==> config.mk <==
export PLATFORM = asap7
export DESIGN_NAME = traffic_light_controller
export DESIGN_NICKNAME = d
export VERILOG_FILES = /design/src/rtl/traffic_light_controller_pkg.sv /design/src/rtl/traffic_light_controller_phase_timer.sv /design/src/rtl/traffic_light_controller.sv
export SDC_FILE = /design/constraint.sdc
export NUM_CORES = 1
export LEC_CHECK = 0
export BUFFER_PORTS_ARGS = -buffer_cell BUFx4_ASAP7_75t_R
export CELL_PAD_IN_SITES_DETAIL_PLACEMENT = 0
export CELL_PAD_IN_SITES_GLOBAL_PLACEMENT = 1
export CORE_MARGIN = 1.5
export CORE_UTILIZATION = 44
export CORNER = BC
export CTS_CLUSTER_DIAMETER = 8
export DETAILED_ROUTE_END_ITERATION = 8
export HOLD_SLACK_MARGIN = 3.0
export PLACE_DENSITY_LB_ADDON = 0.1
export SYNTH_ARGS = -nofsm -noshare
export SYNTH_HDL_FRONTEND = slang
export SYNTH_SLANG_ARGS = --single-unit
==> constraint.sdc <==
# times in ps, capacitances in fF
create_clock -name clk -period 220 [get_ports clk]
set_clock_uncertainty 5 [all_clocks]
set_input_delay 11 -clock clk [delete_from_list [all_inputs] [get_ports clk]]
set_output_delay 11 -clock clk [all_outputs]
set_load 5 [all_outputs]
==> src/rtl/traffic_light_controller_pkg.sv <==
// Shared codes for the intersection sequencer.
// State encodings and signal-head light patterns.
package traffic_light_controller_pkg;

  localparam logic [2:0] S_NS_GREEN  = 3'd0;
  localparam logic [2:0] S_NS_YELLOW = 3'd1;
  localparam logic [2:0] S_ALL_RED1  = 3'd2;
  localparam logic [2:0] S_EW_GREEN  = 3'd3;
  localparam logic [2:0] S_EW_YELLOW = 3'd4;
  localparam logic [2:0] S_ALL_RED2  = 3'd5;
  localparam logic [2:0] S_NIGHT     = 3'd6;

  localparam logic [2:0] RED = 3'b100;
  localparam logic [2:0] YEL = 3'b010;
  localparam logic [2:0] GRN = 3'b001;
  localparam logic [2:0] OFF = 3'b000;

endpackage

==> src/rtl/traffic_light_controller_phase_timer.sv <==
// Phase timer: 8-bit loadable down-counter.
// Expires on a tick while at zero; parks at zero.
module phase_timer #(
  parameter logic [7:0] RST_VAL = 8'd0
) (
  input  logic       clk,
  input  logic       rst,
  input  logic       loadIn,
  input  logic [7:0] loadValIn,
  input  logic       tickIn,
  output logic       expireOut
);

  logic [7:0] cnt_q;
  logic [7:0] cnt_d;

  // Load wins over counting; count stops at zero.
  always_comb begin
    cnt_d = cnt_q;
    if (loadIn) begin
      cnt_d = loadValIn;
    end else if (tickIn && (cnt_q != 8'd0)) begin
      cnt_d = cnt_q - 8'd1;
    end
  end

  // Counter register with synchronous reset.
  always_ff @(posedge clk) begin
    if (rst) begin
      cnt_q <= RST_VAL;
    end else begin
      cnt_q <= cnt_d;
    end
  end

  assign expireOut = tickIn && (cnt_q == 8'd0);

endmodule

==> src/rtl/traffic_light_controller.sv <==
// Two-way intersection sequencer with demand-served
// side street and night flashing mode.
module traffic_light_controller #(
  parameter int unsigned GREEN_T  = 20,
  parameter int unsigned YELLOW_T = 4,
  parameter int unsigned ALLRED_T = 2
) (
  input  logic       clk,
  input  logic       rst,
  input  logic       tickIn,
  input  logic       dayIn,
  input  logic       sideCarIn,
  output logic [2:0] nsLightOut,
  output logic [2:0] ewLightOut,
  output logic [2:0] phaseOut
);

  import traffic_light_controller_pkg::*;

  localparam logic [7:0] GREEN_V  = 8'(GREEN_T - 1);
  localparam logic [7:0] YELLOW_V = 8'(YELLOW_T - 1);
  localparam logic [7:0] ALLRED_V = 8'(ALLRED_T - 1);

  logic [2:0] state_q;
  logic [2:0] state_d;
  logic       car_pending_q;
  logic       car_pending_d;
  logic       blink_q;
  logic       blink_d;
  logic       expire;
  logic       load;
  logic [7:0] load_val;

  phase_timer #(
    .RST_VAL (ALLRED_V)
  ) u_timer (
    .clk       (clk),
    .rst       (rst),
    .loadIn    (load),
    .loadValIn (load_val),
    .tickIn    (tickIn),
    .expireOut (expire)
  );

  // Next-state logic; unused code 7 falls back to clearance.
  always_comb begin
    state_d = state_q;
    case (state_q)
      S_NS_GREEN: begin
        if (expire && (car_pending_q || !dayIn))
          state_d = S_NS_YELLOW;
      end
      S_NS_YELLOW: begin
        if (expire) state_d = S_ALL_RED1;
      end
      S_ALL_RED1: begin
        if (expire)
          state_d = dayIn ? S_EW_GREEN : S_NIGHT;
      end
      S_EW_GREEN: begin
        if (expire) state_d = S_EW_YELLOW;
      end
      S_EW_YELLOW: begin
        if (expire) state_d = S_ALL_RED2;
      end
      S_ALL_RED2: begin
        if (expire)
          state_d = dayIn ? S_NS_GREEN : S_NIGHT;
      end
      S_NIGHT: begin
        if (dayIn) state_d = S_ALL_RED2;
      end
      default: state_d = S_ALL_RED2;
    endcase
  end

  // Reload the timer with the new phase length on every change.
  always_comb begin
    load = (state_d != state_q);
    case (state_d)
      S_NS_GREEN, S_EW_GREEN:   load_val = GREEN_V;
      S_NS_YELLOW, S_EW_YELLOW: load_val = YELLOW_V;
      default:                  load_val = ALLRED_V;
    endcase
  end

  // Side demand latch; EW_GREEN entry clear beats a new request.
  always_comb begin
    car_pending_d = car_pending_q;
    if ((state_d == S_EW_GREEN) && (state_q != S_EW_GREEN))
      car_pending_d = 1'b0;
    else if (sideCarIn && (state_q != S_EW_GREEN))
      car_pending_d = 1'b1;
  end

  // Flash phase: starts lit, toggles per tick.
  always_comb begin
    blink_d = blink_q;
    if ((state_d == S_NIGHT) && (state_q != S_NIGHT))
      blink_d = 1'b1;
    else if ((state_q == S_NIGHT) && tickIn)
      blink_d = ~blink_q;
  end

  // Controller state registers.
  always_ff @(posedge clk) begin
    if (rst) begin
      state_q       <= S_ALL_RED2;
      car_pending_q <= 1'b0;
      blink_q       <= 1'b1;
    end else begin
      state_q       <= state_d;
      car_pending_q <= car_pending_d;
      blink_q       <= blink_d;
    end
  end

  // Moore light decode.
  always_comb begin
    nsLightOut = RED;
    ewLightOut = RED;
    case (state_q)
      S_NS_GREEN:  nsLightOut = GRN;
      S_NS_YELLOW: nsLightOut = YEL;
      S_EW_GREEN:  ewLightOut = GRN;
      S_EW_YELLOW: ewLightOut = YEL;
      S_NIGHT: begin
        nsLightOut = blink_q ? YEL : OFF;
        ewLightOut = blink_q ? RED : OFF;
      end
      default: ;
    endcase
  end

  assign phaseOut = state_q;

endmodule

* Yosys cells after proc, flatten, opt, wreduce, memory -nomap -nowiden
Index checks and enable logic that the tools add are counted.
W data, S select, Z words.
** Cells by class
- Add/sub/neg operators :: 1
- Equality and inequality tests :: 13
- Muxes and demuxes :: 17
- Bitwise gates (word level) :: 1
- Reductions and logical operators :: 18
** Operators with widths (count)
- $mux W3 :: 10
- $pmux W3 S7 :: 1
- $pmux W3 S3 :: 2
- $mux W8 :: 2
- $eq A3 B3 Y1 const B :: 5
- $pmux W5 S2 :: 1
- $eq A3 B2 Y1 const B :: 3
- $logic_not A8 Y1 :: 1
- $reduce_bool A8 Y1 :: 1
- $reduce_or A2 Y1 :: 4
- $sub A8 B1 Y8 const B :: 1
- $logic_and A1 B1 Y1 :: 7
- $eq A3 B1 Y1 const B :: 2
- $logic_not A3 Y1 :: 2
- $ne A3 B2 Y1 const B :: 1
- $ne A3 B3 Y1 :: 1
- $ne A3 B3 Y1 const B :: 1
- $mux W2 :: 1
- $reduce_bool A2 Y1 :: 1
- $logic_not A1 Y1 :: 1
- $logic_or A1 B1 Y1 :: 1
- $not A1 Y1 :: 1
** Word-level totals
- Flip-flop bits (word level) :: 13
- Input bits :: 5
- Output and inout bits :: 9

* Depth between registers and ports, before layout
Gate-level depths: netlist of run 1.
- Depth after elaboration :: 9
- Gate-level depth with buffers :: 7

* Hierarchy
A second synthesis of run 1 with hierarchy kept.
** Second synthesis, totals
- Cells, all modules :: 133
- Area, all modules :: 15.528 um^2
** Modules (own cells, without submodules)
- traffic_light_controller :: times used 1, cells each 71, area each 7.917 um^2, seq. area each 1.458 um^2
- phase_timer :: times used 1, cells each 62, area each 7.611 um^2, seq. area each 2.333 um^2

* Worst setup path after synthesis of run 1
Ideal clock, no wire load.
- Path type :: flip-flop to flip-flop
- Start :: register u_timer.cnt_q[0]
- End :: register u_timer.cnt_q[4]
- Setup time :: 15.2 ps
- Data arrival time :: 181.4 ps
- Path slack :: 18.4 ps
- Stages on the path, launching flop included :: 8
- Buffers on the path :: 2
- Clock period less this slack :: 201.6 ps
- Path through :: DFFHQNx1 > AND4x1 > BUFx6f > AND3x1 > BUFx6f > AND4x1 > OR4x1 > OA211x2
** On the way
- Cells in the longest elaborated chain, start to end :: 9
- Elaborated cells between the ends (all ways) :: 24
- Classes of those cells :: 1 x add/sub; 4 x eq/ne; 10 x mux; 9 x reduce/logical
** Ends and longest elaborated chain
- start, declared :: RTL line traffic_light_controller_phase_timer.sv:14 : logic [7:0] cnt_q;
- start signal, assigned :: RTL line traffic_light_controller_phase_timer.sv:32 : cnt_q <= cnt_d;
- $logic_not A8 Y1 :: RTL line traffic_light_controller_phase_timer.sv:36 : assign expireOut = tickIn && (cnt_q == 8'd0);
- $logic_and A1 B1 Y1 :: RTL line traffic_light_controller_phase_timer.sv:36
- $logic_and A1 B1 Y1 :: RTL line traffic_light_controller.sv:50 : if (expire && (car_pending_q || !dayIn))
- $mux W3 :: RTL line traffic_light_controller.sv:50
- $pmux W3 S7 :: RTL line traffic_light_controller.sv:48 : case (state_q)
- $eq A3 B1 Y1 (tied with other cells) :: RTL line traffic_light_controller.sv:80 : case (state_d)
- $reduce_or A2 Y1 :: RTL line traffic_light_controller.sv:80
- $pmux W5 S2 :: RTL line traffic_light_controller.sv:80
- $mux W8 :: RTL line traffic_light_controller_phase_timer.sv:20 : if (loadIn) begin
Several ways; a longest one is shown, not always the timed one. The select of a mux whose other input is x is not followed.
A chain may end at the register's enable or synchronous reset.

* Worst setup path after layout of run 1
- Start :: register state_q[2] (netlist: phaseOut[2])
- End :: output ewLightOut[2]
** On the way
- Cells in the longest elaborated chain, start to end :: 2
- Elaborated cells between the ends (all ways) :: 4
- Classes of those cells :: 3 x eq/ne; 1 x mux
** Ends and longest elaborated chain
- start, declared :: RTL line traffic_light_controller.sv:24 : logic [2:0] state_q;
- start signal, assigned :: RTL line traffic_light_controller.sv:112 : state_q <= state_d;
- $eq A3 B3 Y1 / $eq A3 B2 Y1 (equally long branches) :: RTL line traffic_light_controller.sv:122 : case (state_q)
- $pmux W3 S3 (*) :: RTL line traffic_light_controller.sv:122
- end, declared :: RTL line traffic_light_controller.sv:14 : output logic [2:0] ewLightOut,
Mark *: on every way between the ends. The rest lies on a longest branch, timed or not.

==> metrics.txt, run 1 <==
status=finished clean; final core utilization=a little under three fifths; pin count of the biggest net entering global routing=11; Crit-path slowest cell=DFFHQNx1; max-slew violation count=0; residual DRC count=0; initial core utilization=a little under half; Final setup viols=0; layout cell share with drive strength beyond 1=46.2%; first-pass GRT wire length=~430 um; startpoint class of the critical path=flip-flop; clock latency on the worst-skew pair=roughly 31 ps; peak supply drop=around 0.013 V; crit path DAT=around 180 ps; Port Buffer Count=13; Syn Area/Cell=roughly 0.12 sq um; Slew headroom=81.5%; WL per Instance=between 1.5 and 2 um; WHS=roughly 4.5 ps; P_leak=around 0.012 uW; Final Instance Area=roughly 16 sq um; Synth area leader=DFFHQNx1; cell class contributing the biggest share of worst-path delay=flip-flops; Syn Inst Count=about 110; final non-filler cell total=170; final hold violations=0; sequence of cells on the critical path=INVx2 > BUFx3 > OR3x1 > OA21x2 > BUFx4; first-pass iteration count of the detailed router=2; Area Growth Syn to Fin=22.1%; routed vias=1076; CTS tree=built; CTS Sinks=13; FMAX=roughly 5000 MHz; CP required=204 ps; Longest Clk Path Bufs=2; Synth Register Bits=13; row count=20; Yosys top cell area share=between 20% and 30%; CTS clk-pin slew, worst paths=around 17 ps; syn_nets=114; Vert. Die Dim=about 8.5 um; Max-Cap Viols=0; DRT M2 WL=106 um; n_diodes=0; die area=between 70 and 80 sq um; total grt overflow=0; routed wl M4=17 um; number of nets in the layout=136; PwrDens=approximately 31000 nW/um^2; M3 routed WL=roughly 130 um; IO Pins=14; Die W=approximately 8.5 um; area post-placement=about 16 sq um; Hold Path Class=input pin to flip-flop; global-route usage over all layers=4.71%; First DRT Iteration DRCs=46; synthesized area=about 13 sq um; post-DP HPWL=roughly 210 um; critical path class=flip-flop to output port; total wire length=~260 um; RSZ-0062 raised after global routing=false; Placed Instances=around 160; GP Congestion=between 0.4 and 0.5; Area contributors post-synth=DFFHQNx1 (28%), AND2x2 (6.5%), XNOR2x2 (6.0%); clock root cell=BUFx2; Synth cell types=30; largest stage delay on the critical path=between 50 and 60 ps; setup TNS=0 ps; CP Max Fanout=8; H-tree levels=1; CTS buffer count=3; worst-margin pin slew=59.2 ps; Post-DRT Antenna Nets=0; post-CTS sizing=0; Synthesis Warnings=1; Critical Path Sink Type=output port; sequential element share of the synthesized area=28.3%; core area=between 20 and 30 sq um; Bufs and invs on worst path=3; vias in the first global route=roughly 940; Final Cycle Share=between 90% and 100%; Vias/cell=6.33; fin crit period=roughly 200 ps
cell usage after synthesis:
| master | count |
|---|---|
| AND5x1 | 1 |
| OAI21x1 | 1 |
| OR3x1 | 7 |
| OA21x2 | 5 |
| AND3x1 | 8 |
| OA211x2 | 3 |
| AND4x1 | 4 |
| AO22x1 | 1 |
| NAND3x1 | 2 |
| OR4x1 | 1 |
| OR2x2 | 2 |
| AO21x2 | 1 |
| XOR2x2 | 1 |
| XNOR2x2 | 5 |
| BUFx3 | 1 |
| AO221x1 | 1 |
| INVx2 | 2 |
| BUFx2 | 3 |
| AND4x2 | 3 |
| AND2x2 | 10 |
| AOI21x1 | 5 |
| OAI22x1 | 1 |
| INVx1 | 7 |
| DFFHQNx1 | 13 |
| NAND2x1 | 3 |
| AOI211x1 | 1 |
| XNOR2x1 | 1 |
| BUFx6f | 3 |
| AO21x1 | 9 |
| NOR2x1 | 4 |
kinds of logic (layout without fill, tap and decap cells):
| logic type | after synthesis | in the layout | synth area share, % |
|---|---|---|---|
| xor+xnor | 7 | 7 | 8.48 |
| compound gates | 28 | 28 | 22.7 |
| buf+inv | 16 | 37 | 8.70 |
| simple gates | 45 | 45 | 31.8 |
| flops | 13 | 13 | 28.3 |
worst paths after layout:
path / start / to / slack (ps) / cells past startpoint
worst max-delay path: phaseOut[2] / ewLightOut[2] / 20 / 5
worst max register to register: u_timer.cnt_q[5] / phaseOut[1] / 21 / 5
worst min register to register: u_timer.cnt_q[7] / u_timer.cnt_q[7] / 50 / 2
worst min-delay path: dayIn / phaseOut[2] / 5 / 3
worst reg2reg max path, delay by kind of cell (launching register included):
family           cells  stage delay [ps]
flip-flops           1               47
AO/OA/AOI/OAI        1               20
XOR/XNOR             1               16
AND/OR/NAND/NOR      3              105
cell type report:
cell class | instances | area (sq um)
fillers | 198 | 13.4
multi-input cells | 80 | 8.46
flip-flops and latches | 13 | 3.79
repair buffers | 24 | 2.25
well taps | 40 | 1.17
inverters | 9 | 0.423
clock buffers | 4 | 0.292
registers in the layout (all words and copies together), names as in the netlist:
name,cells
car_pending_q,1
blink_q,1
phaseOut,3
u_timer.cnt_q,8
stage by stage:
step / power [uW] / setup slack (ps)
after global placement: 463 / 20.5
after floorplan: 421 / 18.4
after global routing: 532 / 14.6
final: 515 / 20.4
after detailed placement: 464 / 18.7
after CTS: 517 / 20.0
layer usage:
metal | GRT usage, % | vias to the layer above | part of all wire [%]
M1 | - | 423 | -
M2 | 10.6 | 580 | 40
M3 | 8.90 | 59 | 48
M4 | 2.04 | 14 | 6.5
M5 | 1.48 | 0 | 4.2
M6 | 0 | 0 | 0
M7 | 0 | - | 0
cells in the final DEF, fill, tap and decap left out, types with 2 or more instances in the layout:
cell	netlist	routed
DFFHQNx1	13	13
BUFx4	0	13
AND2x2	10	10
AO21x1	9	9
AND3x1	8	8
BUFx3	1	8
INVx1	7	7
OR3x1	7	7
BUFx2	3	7
OA21x2	5	5
XNOR2x2	5	5
AOI21x1	5	5
AND4x1	4	4
NOR2x1	4	4
AND4x2	3	3
OA211x2	3	3
NAND2x1	3	3
INVx2	2	2
OR2x2	2	2
NAND3x1	2	2
report_power, final:
group          leakage, uW  switching, uW  internal (uW)
Combinational      0.00988            144            163
Sequential         0.00198           22.0            132
Clock             0.000174           29.9           24.2
Total               0.0120            196            319
timing repair:
action,4_1_cts,5_1_grt
setup buffers,0,0
hold buffers,3,0
endpoints found under the hold margin,5,0
No activity file was read; power rests on OpenSTA's default activity.
==> run 2, diff against run 1 <==
Settings changed: CTS_CLUSTER_SIZE set to 12, GPL_TIMING_DRIVEN set to 0.
==> run 2 against run 1 <==
Compared with the run above:
- critical endpoint is now u_timer.cnt_q[4]
- first-iteration DRC count down 41%
- fmax down 3.9%
- critical path depth is 2 higher
- critical path type is now flip-flop to flip-flop
- total power down 0.22%
- setup slack got worse by 8.0 ps
==> metrics.txt, run 2 (synthesis results as in run 1) <==
Worst Hold End=phaseOut[2]; peak supply drop=around 0.015 V; first-pass GRT wire length=around 430 um; routed vias=a little under 1000; Top reg by flops=u_timer.cnt_q; RSZ-0062 raised after global routing=false; vias in the first global route=about 930; WL per Instance=between 1.5 and 2 um; Max-Cap Viols=0; FF-to-FF End=u_timer.cnt_q[4]; final hold violations=0; Final setup viols=0; Slew headroom=86.7%; post-DP HPWL=196 um; r2r setup slk=approximately 12 ps; Vert. Die Dim=roughly 8.5 um; clock latency on the worst-skew pair=approximately 31 ps; Vias/cell=5.95; total wire length=~250 um; P_leak=between 0.01 and 0.015 uW; critical path class=flip-flop to flip-flop; H-tree levels=1; IO Pins=14; post-CTS sizing=0; CP required=roughly 240 ps; Hold Path Class=input pin to flip-flop; combinational share of power=~59%; PwrDens=31700 nW/um^2; CTS Sinks=13; residual DRC count=0; flip-flop count of the largest register after layout=8; First DRT Iteration DRCs=27; Area Growth Syn to Fin=20.9%; number of nets in the layout=around 130; clock group share of total power=a little over a tenth; Critical Path Sink Type=flip-flop; core area=~30 sq um; worst-margin pin slew=about 42 ps; worst r2r path cells=7; Port Buffer Count=11; n_diodes=0; most frequent cells in the layout=DFFHQNx1 (13), BUFx4 (11), BUFx2 (10), AND2x2 (10), AO21x1 (9); clock root cell=BUFx2; fin crit period=208 ps; pin count of the biggest net entering global routing=11; first-pass iteration count of the detailed router=2; status=finished clean; Flop pwr share=roughly 31%; Longest Clk Path Bufs=2; Final Instance Area=16.2 sq um; startpoint class of the critical path=flip-flop; Die W=between 8 and 9 um; global-route usage over all layers=under 10%; Final Cycle Share=~94%; worst r2r src=u_timer.cnt_q[0]; CTS buffer count=3; crit path DAT=between 200 and 250 ps; CP Max Fanout=10; total grt overflow=0; hold_sp=dayIn; setup TNS=0 ps; GP Congestion=roughly 0.48; FMAX=slightly below 5000 MHz; max-slew violation count=0; Post-DRT Antenna Nets=0; Pint=~320 uW; CTS tree=built; Sw Share=37.8%; area post-placement=between 15 and 20 sq um; layout cell share with drive strength beyond 1=approximately 45%; row count=20; Post-CTS Setup Repair Bufs=0; worst hold stages=3; sw power=just under 200 uW; die area=approximately 73 sq um; most common cell after layout, fill and taps aside=DFFHQNx1; CTS clk-pin slew, worst paths=19 ps; initial core utilization=between 40% and 50%
run 2: cell types whose count changed in the layout (fill, tap and decap cells not counted):
cell    change
BUFx3       -7
BUFx4       -2
BUFx6f      +3
BUFx2       +3
run 2: worst max-delay path by stage:
stage          slack [ps]          endpoint  depth (start not counted)              from
6_report               12  u_timer.cnt_q[4]                          7  u_timer.cnt_q[0]
5_1_grt                 7  u_timer.cnt_q[4]                          7  u_timer.cnt_q[0]
4_1_cts                13  u_timer.cnt_q[4]                          7  u_timer.cnt_q[0]
3_5_place_dp           10  u_timer.cnt_q[4]                          7  u_timer.cnt_q[0]
3_3_place_gp           10  u_timer.cnt_q[4]                          7  u_timer.cnt_q[0]
2_1_floorplan          18  u_timer.cnt_q[4]                          7  u_timer.cnt_q[0]
run 2: worst max-delay path: stages (launching register included):
cell and delay [ps]:
DFFHQNx1 52, AND4x1 29, BUFx6f 17, AND3x1 20, BUFx6f 16, AND4x1 27, OR4x1 14, OA211x2 18
run 2: repair_timing:
item	in CTS	in global routing
setup endpoints to repair	0	0
hold buffers	3	0
hold endpoints to repair	5	0
run 2: final cells by class:
class	instances	area, sq um
buffer	7	0.744
fill	170	13.5
clock buffer	4	0.292
sequential	13	3.79
inverter	9	0.423
timing repair buffer	14	1.34
multi-input combinational	80	8.46
tap	40	1.17
run 2: through the flow:
step / setup slack (ps) / utilization [%] / cells / total power, uW / hold WS, ps
finish: 12.4 / 54.5 / 167 / 514 / 3.43
global route: 7.21 / 54.5 / 167 / 532 / 4.49
CTS: 13.0 / 54.5 / 167 / 516 / 3.30
detailed placement: 10.5 / 52.8 / 160 / 462 / 24.5
global placement: 10.4 / 52.8 / 160 / 461 / 24.4
floorplan: 18.4 / - / 109 / 421 / 15.6
run 2: power groups by stage:
stage / registers [uW] / logic (uW) / clock network (uW)
finish: 156 / 302 / 55.4
CTS: 156 / 303 / 56.5
global placement: 160 / 301 / 0
floorplan: 158 / 263 / 0
detailed placement: 160 / 301 / 0
global route: 158 / 314 / 59.5
run 2: layer usage:
layer  GRT usage, %  wire length (um)  vias to the layer above
M1                -                 -                      416
M2             11.3               109                      524
M3             8.41               114                       39
M4             1.69                19                       15
M5             2.13                11                        0
M6                0                 0                        0
M7                0                 0                        -
==> run 3, diff against run 2 <==
Settings changed: CORE_UTILIZATION 44 to 40.
==> run 3 against run 2 <==
Compared with the run above:
- sequential power about the same
- sequential cell count unchanged
- combinational power about the same
- total power up 5.5%
- first-iteration DRC count up 15%
- fmax down 0.43%
- cell area up 1.8%
- global-route usage down 0.46 points
- register-to-register slack about the same
==> metrics.txt, run 3 (synthesis results as in run 1) <==
status=finished clean; cell class contributing the biggest share of worst-path delay=simple AND/OR/NAND/NOR gates; Final Instance Area=16.5 sq um; initial core utilization=between 40 and 50%; max-slew violation count=0; vias in the first global route=roughly 970; Post-CTS Setup Repair Bufs=0; Critical path origin=u_timer.cnt_q[0]; CTS buffer count=3; hold_sp=rst; first-pass iteration count of the detailed router=2; Post-DRT Antenna Nets=0; most frequent cells in the layout=DFFHQNx1 (13), BUFx4 (11), BUFx2 (10), AND2x2 (10), AO21x1 (9); area post-placement=about 16 sq um; worst hold stages=3; Critical Path Sink Type=flip-flop; row count=21; CP required=between 200 and 250 ps; die area=between 70 and 80 sq um; First DRT Iteration DRCs=31; post-DP HPWL=191 um; n_diodes=0; CTS clk-pin slew, worst paths=just under 20 ps; peak supply drop=approximately 0.011 V; final hold violations=0; PwrDens=32800 nW/um^2; clock latency on the worst-skew pair=32 ps; H-tree levels=1; fin crit period=208 ps; Hold Path Class=input pin to flip-flop; Max-Cap Viols=0; crit path DAT=between 200 and 250 ps; residual DRC count=0; FF+latch area=around 3.8 sq um; Fillers=about 180; global-route usage over all layers=under 10%; CTS Sinks=13; Final Cycle Share=roughly 95%; WHS=5.02 ps; flip-flop count of the largest register after layout=8; CP Max Fanout=10; startpoint class of the critical path=flip-flop; layout cell share with drive strength beyond 1=~45%; most common cell after layout, fill and taps aside=DFFHQNx1; Vert. Die Dim=a little under 9 um; core area=32.8 sq um; Slew headroom=between 80 and 90%; FMAX=between 4000 and 5000 MHz; WP depth=7; CTS tree=built; P_leak=roughly 0.012 uW; total grt overflow=0; total wire length=approximately 260 um; first-pass GRT wire length=between 400 and 500 um; IO Pins=14; RSZ-0062 raised after global routing=false; pin count of the biggest net entering global routing=11; WL per Instance=roughly 1.5 um; worst r2r src=u_timer.cnt_q[0]; Final setup viols=0; Area Growth Syn to Fin=23.0%; Top reg by flops=u_timer.cnt_q; routed vias=around 1000; Bufs and invs on worst path=2; worst-margin pin slew=~43 ps; GP Congestion=between 0.4 and 0.5; Crit-path slowest cell=DFFHQNx1; final core utilization=between 50% and 60%; Port Buffer Count=11; setup TNS=0 ps; Die W=8.79 um; clock root cell=BUFx2; Vias/cell=5.92; Longest Clk Path Bufs=2; worst r2r path cells=7; sequence of cells on the critical path=AND4x1 > BUFx6f > AND3x1 > BUFx6f > AND4x1 > OR4x1 > OA211x2; multi-input logic area=between 8 and 9 sq um; number of nets in the layout=134; critical path class=flip-flop to flip-flop; largest stage delay on the critical path=approximately 53 ps
[run 3: cell types whose count changed in the layout (fill, tap and decap cells not counted), sizes merged]
cell,previous run,this run
BUF,25,26
[run 3: where the power goes]
part / leakage (uW) / switching [uW] / total [uW] / internal [uW]
clock network: 0.000359 / 33.6 / 82.5 / 48.9
logic: 0.00974 / 139 / 302 / 164
registers: 0.00198 / 25.3 / 157 / 132
total: 0.0121 / 197 / 542 / 344
[run 3: what timing repair did]
action,CTS,global route
gates resized for setup,0,0
endpoints found under the hold margin,5,0
hold buffers,4,0
[run 3: final timing paths]
check,to,slack [ps]
min,phaseOut[0],5
max reg2reg,u_timer.cnt_q[4],12
min reg2reg,u_timer.cnt_q[7],48
max,u_timer.cnt_q[4],12
[run 3: final cells by class]
type / instances / share of cell area [%]
repair buffers: 15 / 8.57
multi-input cells: 80 / 51.2
well taps: 42 / 7.42
plain buffers: 7 / 4.51
inverters: 9 / 2.56
flip-flops and latches: 13 / 23.0
clock buffers: 4 / 2.74
[run 3: routing by layer]
metal	routed length (um)	global-route usage, %	vias to the layer above
M1	-	-	419
M2	117	10.4	533
M3	113	7.40	42
M4	22	1.97	12
M5	8	1.53	0
M6	0	0	0
M7	0	0	-
[run 3: worst min-delay path, cell delays in order]
cell    delay [ps]
BUFx2           10
BUFx2           18
AO21x1          15
[run 3: per-stage QoR]
step | total power [uW] | cells | worst slack, ps
floorplan | 421 | 109 | 18.4
global placement | 462 | 162 | 8.19
detailed placement | 462 | 162 | 11.1
CTS | 544 | 170 | 12.9
global route | 558 | 170 | 6.82
finish | 542 | 170 | 11.5
